<file path="src/rtl/max_min_scan.sv">
// Streams a window of words from a read-latency-RD_LAT memory and reports the
// largest and smallest values, with the first offset at which each occurs.
module max_min_scan #(
  parameter int DEPTH  = 128,
  parameter int WIDTH  = 8,
  parameter int RD_LAT = 1,
  localparam int AW    = $clog2(DEPTH),
  localparam int LW    = AW + 1
) (
  input  logic             i_clk,
  input  logic             i_rst,
  input  logic             i_start,
  input  logic [AW-1:0]    i_base,
  input  logic [LW-1:0]    i_len,
  input  logic             i_signed,
  output logic             o_rden,
  output logic [AW-1:0]    o_addr,
  input  logic [WIDTH-1:0] i_data,
  output logic             o_busy,
  output logic             o_done,
  output logic             o_err,
  output logic [WIDTH-1:0] o_max,
  output logic [WIDTH-1:0] o_min,
  output logic [AW-1:0]    o_max_idx,
  output logic [AW-1:0]    o_min_idx
);

  typedef enum logic [1:0] {S_IDLE, S_RUN, S_DRAIN, S_DONE} state_t;

  // Valid pipeline pattern once only the final read is still in flight.
  localparam logic [RD_LAT-1:0] LAST_ONLY = RD_LAT'(1) << (RD_LAT - 1);

  state_t             r_state;
  logic [AW-1:0]      r_addr;
  logic [LW-1:0]      r_cnt;
  logic               r_sgn;
  logic [RD_LAT-1:0]  r_vld;
  logic               r_first;
  logic [AW-1:0]      r_idx;
  logic               r_err;
  logic [WIDTH-1:0]   r_max;
  logic [WIDTH-1:0]   r_min;
  logic [AW-1:0]      r_max_idx;
  logic [AW-1:0]      r_min_idx;

  logic w_rden;
  logic w_take;
  logic w_len_bad;
  logic w_gt;
  logic w_lt;

  assign w_rden    = (r_state == S_RUN);
  assign w_take    = r_vld[RD_LAT-1];
  assign w_len_bad = (i_len == '0) || (i_len > LW'(DEPTH));
  assign w_gt      = r_sgn ? ($signed(i_data) > $signed(r_max)) : (i_data > r_max);
  assign w_lt      = r_sgn ? ($signed(i_data) < $signed(r_min)) : (i_data < r_min);

  // NOTE: every register here is assigned with <= so all of them update from
  // the same pre-edge values; a blocking = would leak new values within the edge.
  always_ff @(posedge i_clk or posedge i_rst) begin
    if (i_rst) begin
      r_state   <= S_IDLE;
      r_addr    <= '0;
      r_cnt     <= '0;
      r_sgn     <= 1'b0;
      r_vld     <= '0;
      r_first   <= 1'b0;
      r_idx     <= '0;
      r_err     <= 1'b0;
      r_max     <= '0;
      r_min     <= '0;
      r_max_idx <= '0;
      r_min_idx <= '0;
    end else begin
      r_vld <= (r_vld << 1) | RD_LAT'(w_rden);

      case (r_state)
        S_IDLE: begin
          if (i_start) begin
            r_addr  <= i_base;
            r_cnt   <= i_len;
            r_sgn   <= i_signed;
            r_err   <= w_len_bad;
            r_first <= 1'b1;
            r_idx   <= '0;
            r_state <= w_len_bad ? S_DONE : S_RUN;
          end
        end
        S_RUN: begin
          r_addr <= r_addr + AW'(1);
          r_cnt  <= r_cnt - LW'(1);
          if (r_cnt == LW'(1)) r_state <= S_DRAIN;
        end
        S_DRAIN: begin
          if (r_vld == LAST_ONLY) r_state <= S_DONE;
        end
        default: r_state <= S_IDLE;
      endcase

      // The first sample seeds both extremes; later ones replace only on strict wins.
      if (w_take) begin
        r_idx   <= r_idx + AW'(1);
        r_first <= 1'b0;
        if (r_first) begin
          r_max     <= i_data;
          r_min     <= i_data;
          r_max_idx <= '0;
          r_min_idx <= '0;
        end else begin
          if (w_gt) begin
            r_max     <= i_data;
            r_max_idx <= r_idx;
          end
          if (w_lt) begin
            r_min     <= i_data;
            r_min_idx <= r_idx;
          end
        end
      end
    end
  end

  assign o_rden    = w_rden;
  assign o_addr    = r_addr;
  assign o_busy    = (r_state != S_IDLE);
  assign o_done    = (r_state == S_DONE);
  assign o_err     = r_err;
  assign o_max     = r_max;
  assign o_min     = r_min;
  assign o_max_idx = r_max_idx;
  assign o_min_idx = r_min_idx;

endmodule

</file>
<file path="config.mk">
export PLATFORM = ihp-sg13g2
export DESIGN_NAME = max_min_scan
export DESIGN_NICKNAME = d
export VERILOG_FILES = /design/src/rtl/max_min_scan.sv
export SDC_FILE = /design/constraint.sdc
export NUM_CORES = 1
export LEC_CHECK = 0
export CAP_MARGIN = 20
export CORE_MARGIN = 25
export CORE_UTILIZATION = 40
export DETAILED_ROUTE_END_ITERATION = 8
export DONT_BUFFER_PORTS = 1
export PLACE_DENSITY = 0.66
export SYNTH_ARGS = -nofsm -noshare
export SYNTH_HDL_FRONTEND = slang
export SYNTH_SLANG_ARGS = --single-unit
</file>
<file path="constraint.sdc">
create_clock -name i_clk -period 1.95 [get_ports i_clk]
set_input_delay 0.2925 -clock i_clk [delete_from_list [all_inputs] [get_ports i_clk]]
set_output_delay 0.2925 -clock i_clk [all_outputs]
set_load 0.005 [all_outputs]
</file>
==> qor.csv, run 1 <==
stage;metric;value;unit
routing;DR vias/cell;6.721;
layout;Sequential Area;2841;um^2
setup_path;CP Capture Type;register;
routing;WL final;11590;um
routing;Residual DRC;0;
yosys;Mapped Area;5739;um^2
setup_path;CP Max Fanout;8;
die;chip height;169.8;um
setup_path;FF-to-FF path depth;8;
min_path;Hold WC Path Type;in -> reg;
layout;area grow syn2layout;8.252;%
layout;filler cell count;834;
setup_path;Stages on worst setup path;8;
yosys;cell count after synthesis;349;
sta;final setup violation count;0;
routing;drt pass-1 iters;4;
place;HPWL after DPL;9147;um
sta;RSZ-0062 raised after global routing;false;
clock_network;CTS Sinks;58;
yosys;number of synthesized register bits;58;
power;sequential power share;60.3;%
setup_path;CP max stage cell;dfrbpq_1;
clock_network;Worst-Skew Late Latency;0.33;ns
setup_path;startpoint types;register;
min_path;Worst Hold Depth;2;
layout;ant diodes;0;
die;initial core utilization;41.14;%
global_route;first-pass GRT wire length;17970;um
setup_path;Buf+Inv Stages, Crit Path;1;
die;floorplan core area;13950;um^2
sta;Total Neg Setup Slack;0;ns
die;# Taps;0;
place;RePlAce Congestion;0.5084;
layout;final core occ;44.54;%
sta;FMAX;0.5862;GHz
clock_network;Root Buffer;buf_4;
routing;drt first-iter violations;145;
power;internal power;2.219;mW
die;Die Wd;169.8;um
routing;Routed WL per cell;30.18;um
setup_path;crit-path leading delay family;simple AND/OR/NAND/NOR gates;
clock_network;htree depth;4;
clock_network;CTS tree;done;
layout;Total Nets Final;407;
sta;Rel. slew slack;84.63;%
routing;Routed Antenna Nets;0;
global_route;gr usage total;5.575;%
setup_path;CP peak stage delay;0.29;ns
sta;Clock Skews;0.005235;ns
clock_network;total CTS buffers;17;
sta;post-layout minimum cycle time;1.706;ns
layout;commonest non-fill, non-tap cells in the layout;58 x dfrbpq_1, 45 x o21ai_1, 32 x inv_1;
routing;Metal3 routed wirelength;5073;um
die;Rows;31;
setup_path;critical path data arrival time;1.91;ns
power;Net Sw Frac;14.96;%
power;Max VDD drop;7.074;mV
clock_network;CTS clock-pin slew for the worst setup and hold paths;0.03;ns
power;Total Power;2.610;mW
power;logic gate share of total power;2.4;%
yosys;Top FF cell, synth;dfrbpq_1;
place;dpl ws;0.2779;ns
yosys;Seq/Total Area, Yosys;49.51;%
sta;fin crit share;87.48;%
sta;number of failing hold endpoints at the final stage;0;
global_route;vias in the first global route;2533;
routing;Metal2 WL;6199;um
yosys;Yosys warning total;1;
power;switching power;0.3905;mW
yosys;area leader, netlist;dfrbpq_1;
layout;most common library cell in the layout ignoring fill and taps;dfrbpq_1;
die;Die ar.;28830;um^2
sta;worst hold slack;0.06520;ns
place;placed insts;361;
yosys;Mapped Nets;376;
clock_network;CTS Hold Bufs;0;
sta;worst setup margin;0.2441;ns
power;Clock power frac;37.2;%
global_route;GRT Residual Overflow;0;
die;I/O pin count;68;
routing;total number of vias;2581;
global_route;largest net degree at the start of global routing;17;
global_route;initial antenna violation count;0;
sta;pins over their fanout limit;1;
sta;Slew Viols, Final;0;
clock_network;setup bufs post-CTS;0;
status;run status;finished with violations;
layout;Design Area, Final;6213;um^2
setup_path;worst-path cell chain;xnor2_1 > nand4_1 > nor4_2 > a21o_1 > a221oi_1 > o21ai_1 > buf_1 > mux2_1;
clock_network;CTS max path bufs;2;
yosys;syn_area_per_cell;16.44;um^2
routing;Metal4 WL;315;um
power;Leak;515.7;nW
layout;Layout Cells excl Fill;384;
setup_path;Crit Path Category;reg -> reg;
job;Max Cap Viol;0;
sta;worst slew pin tran;0.3854;ns
yosys;top cells by area, synth;dfrbpq_1 50%, mux2_1 7.3%, o21ai_1 7.1%;
layout;multi-input logic area;2622;um^2
status;failing checks;max-fanout violations;
yosys;post-synth top area share;49.51;%
place;placed inst area;5788;um^2
yosys;Cell variety after synth;29;
setup_path;Critical Path RT;2.16;ns
clock_network;post-CTS sizing;0;
place;# port buffers;0;
power;pwr/cell area;420.1;nW/um^2
layout;share of cells above drive strength 1;4.948;%
## worst register-to-register path, stage by stage, from the launching register on
cell,delay [ns]
dfrbpq_1,0.29
xnor2_1,0.14
nand4_1,0.23
nor4_2,0.22
a21o_1,0.11
a221oi_1,0.05
o21ai_1,0.11
buf_1,0.23
mux2_1,0.21
## power by group through the flow
stage	Clock, mW	Sequential (mW)	Combinational [mW]
2_1_floorplan	0	1.59	0.0523
3_3_place_gp	0	1.59	0.0624
3_5_place_dp	0	1.59	0.0635
4_1_cts	0.991	1.57	0.0642
5_1_grt	1.04	1.57	0.0705
6_report	0.972	1.57	0.0635
## logic make-up (layout without fill, tap and decap cells)
| kind of cell | after synthesis | count (layout) | synth area share (%) |
|---|---|---|---|
| AND/OR/NAND/NOR | 125 | 125 | 19.51 |
| buffers and inverters | 39 | 74 | 4.806 |
| AO/OA/AOI/OAI | 91 | 91 | 15.61 |
| flip-flops | 58 | 58 | 49.51 |
| multiplexers | 23 | 23 | 7.272 |
| XOR/XNOR | 13 | 13 | 3.288 |
## Yosys cell counts, types with 7 or more instances
cell type	number
nand2_1	18
inv_1	26
mux2_1	23
dfrbpq_1	58
o21ai_1	45
a21oi_1	24
xnor2_1	8
a22oi_1	10
nand2b_1	16
a21o_1	7
nor2b_1	20
nand3_1	29
buf_1	8
nor2_1	16
## sequential cells by signal (all words and copies together), names as in the netlist
name,flops
r_first,1
r_idx,7
o_min_idx,7
r_state,2
r_sgn,1
o_max,8
r_cnt,8
o_err,1
r_vld,1
o_max_idx,7
o_addr,7
o_min,8
## final timing paths
path,startpoint,end,slack (ns)
max,o_max[6],o_max[6],0.24
min,i_signed,r_sgn,0.07
max reg2reg,o_max[6],o_max[6],0.24
min reg2reg,r_cnt[5],r_cnt[5],0.31
max in group asynchronous,i_rst,r_vld,1.31
min in group asynchronous,i_rst,o_max_idx[3],0.13
## per-layer routing
layer / global-route usage, % / share of wire, %
Metal2: 14.36 / 53
Metal3: 8.596 / 44
Metal4: 0 / 2.7
Metal5: 0 / 0
## area by class of cell
type	instances	area share, %
sequential	58	45.74
clock inverter	6	0.5257
inverter	26	2.278
multi-input combinational	252	42.20
timing repair buffer	25	2.950
clock buffer	17	6.308
Note: power is estimated with default switching activity, not from simulation.
==> run 2, diff against run 1 <==
- ABC_AREA: default -> 1
==> qor.csv, run 2 <==
stage;metric;value;unit;change
yosys;Mapped Nets;449;;+19%
die;# Taps;0;;unchanged
layout;Total Nets Final;482;;+18%
sta;worst slew pin tran;0.2647;ns;-0.1207 ns
routing;Residual DRC;0;;unchanged
global_route;initial antenna violation count;0;;unchanged
yosys;syn_area_per_cell;13.81;um^2;-16%
layout;most common library cell in the layout ignoring fill and taps;nand2_1;;
routing;Metal2 WL;6322;um;+2.0%
layout;area grow syn2layout;8.403;%;
place;# port buffers;0;;unchanged
status;run status;finished with violations;;
sta;post-layout minimum cycle time;1.468;ns;-0.2383 ns
routing;Routed Antenna Nets;0;;unchanged
global_route;vias in the first global route;2868;;+13%
yosys;cell count after synthesis;422;;+21%
yosys;number of synthesized register bits;58;;unchanged
layout;ant diodes;0;;unchanged
min_path;HP Start;i_signed;;
setup_path;CP Capture Type;register;;
min_path;Hold WC Path Type;in -> reg;;
routing;Metal3 routed wirelength;5616;um;+11%
sta;Slew Viols, Final;0;;unchanged
layout;Layout Cells excl Fill;459;;+20%
yosys;Cell variety after synth;26;;-10%
setup_path;CP max stage cell;dfrbpq_1;;
setup_path;worst-path cell chain;inv_4 > nand2_1 > nand2_1 > nor2_2 > nor2b_2 > nand2_2 > a21oi_2 > nand2_2 > nand2_2 > nand2_2 > buf_2 > nand2_1 > nand2_1;;
sta;fin crit share;75.27;%;-12 points
routing;Metal4 WL;230;um;-27%
die;initial core utilization;41.46;%;+0.32 points
setup_path;Crit Path Category;reg -> reg;;
setup_path;startpoint types;register;;
clock_network;CTS max path bufs;2;;unchanged
clock_network;CTS Hold Bufs;0;;unchanged
layout;share of cells above drive strength 1;12.85;%;+7.9 points
power;Max VDD drop;14.53;mV;+110%
yosys;Top FF cell, synth;dfrbpq_1;;
place;RePlAce Congestion;0.5333;;+4.9%
sta;Total Neg Setup Slack;0;ns;unchanged
global_route;largest net degree at the start of global routing;17;;unchanged
sta;FMAX;0.6814;GHz;+16%
yosys;Seq/Total Area, Yosys;48.74;%;-0.77 points
sta;pins over their fanout limit;1;;unchanged
die;I/O pin count;68;;unchanged
layout;commonest non-fill, non-tap cells in the layout;88 x nand2_1, 67 x inv_1, 58 x dfrbpq_1;;
yosys;top cells by area, synth;dfrbpq_1 49%, nand2_1 11%, nand3_1 6.7%;;
yosys;area leader, netlist;dfrbpq_1;;
die;chip height;170.7;um;+0.56%
setup_path;critical path data arrival time;1.68;ns;-0.23 ns
clock_network;Worst-Skew Late Latency;0.33;ns;about the same
layout;filler cell count;889;;+6.6%
clock_network;Root Buffer;buf_4;;
routing;drt pass-1 iters;4;;unchanged
global_route;GRT Residual Overflow;0;;unchanged
die;floorplan core area;14060;um^2;+0.81%
setup_path;reg-to-reg critical path startpoint;o_max[7];;
routing;Top Metal Used;Metal4;;
yosys;list of most frequent post-synthesis cells;88 x nand2_1, 61 x inv_1, 58 x dfrbpq_1, 43 x nand3_1, 33 x nor2_1;;
setup_path;Critical Path RT;2.16;ns;about the same
sta;final setup violation count;0;;unchanged
setup_path;origin of the worst setup path;o_max[7];;
routing;Routed WL per cell;26.51;um;-12%
global_route;first-pass GRT wire length;18990;um;+5.6%
clock_network;CTS Sinks;58;;unchanged
clock_network;post-CTS sizing;0;;unchanged
clock_network;CTS tree;done;;
die;Rows;31;;unchanged
clock_network;htree depth;4;;unchanged
sta;number of failing hold endpoints at the final stage;0;;unchanged
clock_network;total CTS buffers;17;;unchanged
layout;Design Area, Final;6320;um^2;+1.7%
sta;Clock Skews;0.003037;ns;-0.002197 ns
setup_path;CP Max Fanout;8;;unchanged
power;Total Power;5.017;mW;+92%
min_path;Worst Hold Depth;2;;unchanged
yosys;Mapped Area;5830;um^2;+1.6%
place;placed inst area;5895;um^2;+1.8%
job;Max Cap Viol;0;;unchanged
setup_path;FF-to-FF path depth;13;;+5
clock_network;setup bufs post-CTS;0;;unchanged
die;Die ar.;29150;um^2;+1.1%
place;HPWL after DPL;9776;um;+6.9%
die;Die Wd;170.7;um;+0.56%
routing;total number of vias;2812;;+9.0%
global_route;gr usage total;5.859;%;+0.28 points
clock_network;CTS clock-pin slew for the worst setup and hold paths;0.03;ns;about the same
yosys;post-synth top area share;48.74;%;-0.77 points
routing;drt first-iter violations;176;;+21%
yosys;most frequent cell after synthesis;nand2_1;;
power;Leak;507.2;nW;-1.7%
power;pwr/cell area;793.9;nW/um^2;+89%
status;failing checks;max-fanout violations;;
sta;Rel. slew slack;89.44;%;+4.8 points
place;placed insts;436;;+21%
routing;DR vias/cell;6.126;;-8.9%
routing;WL final;12170;um;+5.0%
yosys;Yosys warning total;1;;unchanged
sta;RSZ-0062 raised after global routing;false;;
setup_path;CP peak stage delay;0.27;ns;-0.02 ns
-- run 2: kinds of logic (layout without fill, tap and decap cells) --
kind of cell           Yosys count  count (layout)  share of synthesized area, %
AND/OR/NAND/NOR                213             213                         30.60
buffers and inverters           80             117                         8.778
AO/OA/AOI/OAI                   70              70                         11.63
flip-flops                      58              58                         48.74
XOR/XNOR                         1               1                        0.2490
-- run 2: cell type report --
| type | instances | area [um^2] | share of cell area [%] |
|---|---|---|---|
| Multi-Input combinational cell | 284 | 2477 | 39.19 |
| Timing Repair Buffer | 27 | 197.8 | 3.129 |
| Clock buffer | 17 | 391.9 | 6.202 |
| Sequential cell | 58 | 2841 | 44.96 |
| Clock inverter | 6 | 32.66 | 0.5168 |
| Inverter | 67 | 379.2 | 6.001 |
-- run 2: critical path: cells and delay by family (launching register included) --
| kind | cells | cell delay [ns] |
|---|---|---|
| AND/OR/NAND/NOR | 10 | 0.77 |
| buffers and inverters | 2 | 0.24 |
| AO/OA/AOI/OAI | 1 | 0.07 |
| flip-flops | 1 | 0.27 |
-- run 2: worst paths after layout --
path | end | slack, ns
worst max register to register | o_max[4] | 0.48
worst min register to register | r_idx[5] | 0.30
max in group asynchronous | o_min[3] | 1.21
min in group asynchronous | o_err | 0.19
worst min-delay path | r_sgn | 0.06
worst max-delay path | o_max[4] | 0.48
-- run 2: through the flow --
stage                     setup slack [ns]  hold slack (ns)  utilization, %
after CTS                           0.4761          0.05443           44.94
after detailed placement            0.4770           0.2950           41.92
after global routing                0.3425          0.03653           44.94
final                               0.4823          0.06184           44.94
after global placement              0.5291           0.2845           41.92
after floorplan                     0.4326           0.2670               -
-- run 2: power by group --
part	total, mW	switching (mW)	internal (mW)
sequential	2.63	0.323	2.30
combinational	1.42	0.925	0.491
clock	0.975	0.349	0.626
total	5.02	1.60	3.42
-- run 2: metal layers --
| layer | global-route usage, % | vias to the layer above |
|---|---|---|
| Metal5 | 0 | - |
| Metal4 | 0.03116 | 0 |
| Metal3 | 9.648 | 57 |
| Metal2 | 14.26 | 1286 |
| Metal1 | - | 1469 |
==> run 3, diff against run 2 <==
- clock period: 1.95 -> 1.5 ns (I/O delays scaled with it)
==> qor.csv, run 3 (synthesis gave the netlist of run 2 again) <==
stage;metric;value;unit;change
status;run status;finished with violations;;
status;failing checks;max-fanout violations;;
sta;final setup violation count;0;;unchanged
sta;number of failing hold endpoints at the final stage;0;;unchanged
layout;Total Nets Final;500;;+3.7%
setup_path;worst-path cell chain;inv_1 > nand2_1 > nand2_1 > nor2_2 > nor2b_2 > nand2_2 > a21oi_2 > nand2_2 > nand2_2 > buf_1 > nand3_1 > nand2_2;;
global_route;largest net degree at the start of global routing;17;;unchanged
setup_path;CP peak stage delay;0.22;ns;-0.05 ns
place;placed insts;441;;+1.1%
sta;Clock Skews;0.004880;ns;+0.001843 ns
layout;final core occ;46.84;%;+1.9 points
place;HPWL after DPL;9486;um;-3.0%
die;floorplan core area;14060;um^2;unchanged
setup_path;Critical Path RT;1.71;ns;-0.45 ns
sta;RSZ-0062 raised after global routing;false;;
clock_network;CTS max path bufs;2;;unchanged
sta;worst hold slack;0.01545;ns;-0.04639 ns
sta;Slew Viols, Final;0;;unchanged
place;# port buffers;0;;unchanged
clock_network;CTS clock-pin slew for the worst setup and hold paths;0.03;ns;about the same
die;chip height;170.7;um;unchanged
routing;Routed Antenna Nets;0;;unchanged
power;Max VDD drop;11.29;mV;-22%
global_route;initial antenna violation count;0;;unchanged
layout;area grow syn2layout;12.98;%;
setup_path;startpoint types;register;;
global_route;GRT Residual Overflow;0;;unchanged
global_route;vias in the first global route;2883;;+0.52%
setup_path;CP Capture Type;register;;
layout;Layout Cells excl Fill;477;;+3.9%
die;I/O pin count;68;;unchanged
setup_path;crit-path most repeated cell;nand2_2;;
routing;Residual DRC;0;;unchanged
job;Max Cap Viol;0;;unchanged
setup_path;Reg2Reg Capture Point;o_max[2];;
power;pwr/cell area;993.3;nW/um^2;+25%
sta;Total Neg Setup Slack;0;ns;unchanged
sta;pins over their fanout limit;1;;unchanged
routing;total number of vias;2807;;-0.18%
global_route;first-pass GRT wire length;18700;um;-1.5%
place;RePlAce Congestion;0.5341;;+0.15%
min_path;WHS Endpoint;o_max[6];;
layout;commonest non-fill, non-tap cells in the layout;88 x nand2_1, 67 x inv_1, 57 x dfrbpq_1;;
sta;Rel. slew slack;90.45;%;+1.0 points
clock_network;htree depth;4;;unchanged
layout;filler cell count;867;;-2.5%
clock_network;CTS Sinks;58;;unchanged
layout;share of cells above drive strength 1;14.47;%;+1.6 points
clock_network;Worst-Skew Late Latency;0.33;ns;about the same
power;Leak;495.9;nW;-2.2%
routing;drt first-iter violations;157;;-11%
setup_path;Crit Path Category;reg -> reg;;
setup_path;CP max stage cell;dfrbpq_1;;
die;Die Wd;170.7;um;unchanged
global_route;gr usage total;5.733;%;-0.13 points
die;initial core utilization;41.46;%;unchanged
setup_path;FF-to-FF setup slack;0.17;ns;-0.31 ns
min_path;Worst Hold Depth;2;;unchanged
die;Rows;31;;unchanged
routing;Routed WL per cell;25.05;um;-5.5%
layout;most common library cell in the layout ignoring fill and taps;nand2_1;;
routing;DR vias/cell;5.885;;-3.9%
clock_network;CTS tree;done;;
setup_path;reg-to-reg critical path startpoint;o_max[6];;
power;Total Power;6.542;mW;+30%
sta;post-layout minimum cycle time;1.326;ns;-0.1412 ns
die;Die ar.;29150;um^2;unchanged
clock_network;total CTS buffers;17;;unchanged
setup_path;CP Max Fanout;8;;unchanged
setup_path;FF-to-FF path depth;12;;-1
die;# Taps;0;;unchanged
sta;worst slew pin tran;0.2395;ns;-0.02521 ns
routing;drt pass-1 iters;4;;unchanged
min_path;HP Start;i_data[6];;
min_path;Hold WC Path Type;in -> reg;;
sta;fin crit share;88.43;%;+13 points
setup_path;critical path data arrival time;1.54;ns;-0.14 ns
routing;WL final;11950;um;-1.8%
clock_network;Root Buffer;buf_4;;
sta;FMAX;0.7539;GHz;+11%
layout;ant diodes;0;;unchanged
run 3: changes by cell type in the layout (fill, tap and decap cells not counted), sizes merged:
cell and delta:
dlygate4sd3 +13, buf +5
run 3: how the worst max path moves through the flow:
stage	start	to	depth (start not counted)
2_1_floorplan	i_rst	o_addr[0]	1
3_5_place_dp	o_max[7]	o_max_idx[0]	13
3_3_place_gp	o_max[7]	o_max_idx[0]	13
6_report	o_max[6]	o_max[2]	12
4_1_cts	o_max[7]	o_max_idx[0]	13
5_1_grt	o_max[2]	o_max[4]	15
run 3: what timing repair did:
item | CTS | global route
gates resized for setup | 0 | 2
hold endpoints to repair | 12 | 4
hold buffers | 9 | 4
setup endpoints to repair | 0 | 6
setup buffers | 0 | 0
run 3: power by group:
part | internal (mW) | switching [mW]
sequential | 3.00 | 0.389
clock | 0.813 | 0.455
combinational | 0.687 | 1.20
total | 4.50 | 2.05
run 3: per-layer routing:
metal   wire (um)  track usage [%]
Metal3       5603            9.696
Metal4        145                0
Metal2       6199            13.65
Metal5          0                0
run 3: worst max-delay path: cells and delay by family (launching register included):
family | cells | cell delay, ns
flip-flops | 1 | 0.22
buffers and inverters | 2 | 0.24
AO/OA/AOI/OAI | 1 | 0.07
AND/OR/NAND/NOR | 9 | 0.68
run 3: layout make-up:
class / count / area, um^2 / area share, %
flip-flops and latches: 58 / 2843 / 43.17
clock inverters: 6 / 32.66 / 0.4959
repair buffers: 45 / 462.7 / 7.025
inverters: 67 / 379.2 / 5.758
multi-input cells: 284 / 2477 / 37.60
clock buffers: 17 / 391.9 / 5.950
run 3: through the flow:
step                      area [um^2]  worst slack (ns)
after detailed placement         5946            0.1104
after CTS                        6517            0.1076
after floorplan                  5830           0.05013
after global routing             6586          0.003737
after global placement           5946            0.1643
final                            6586            0.1736
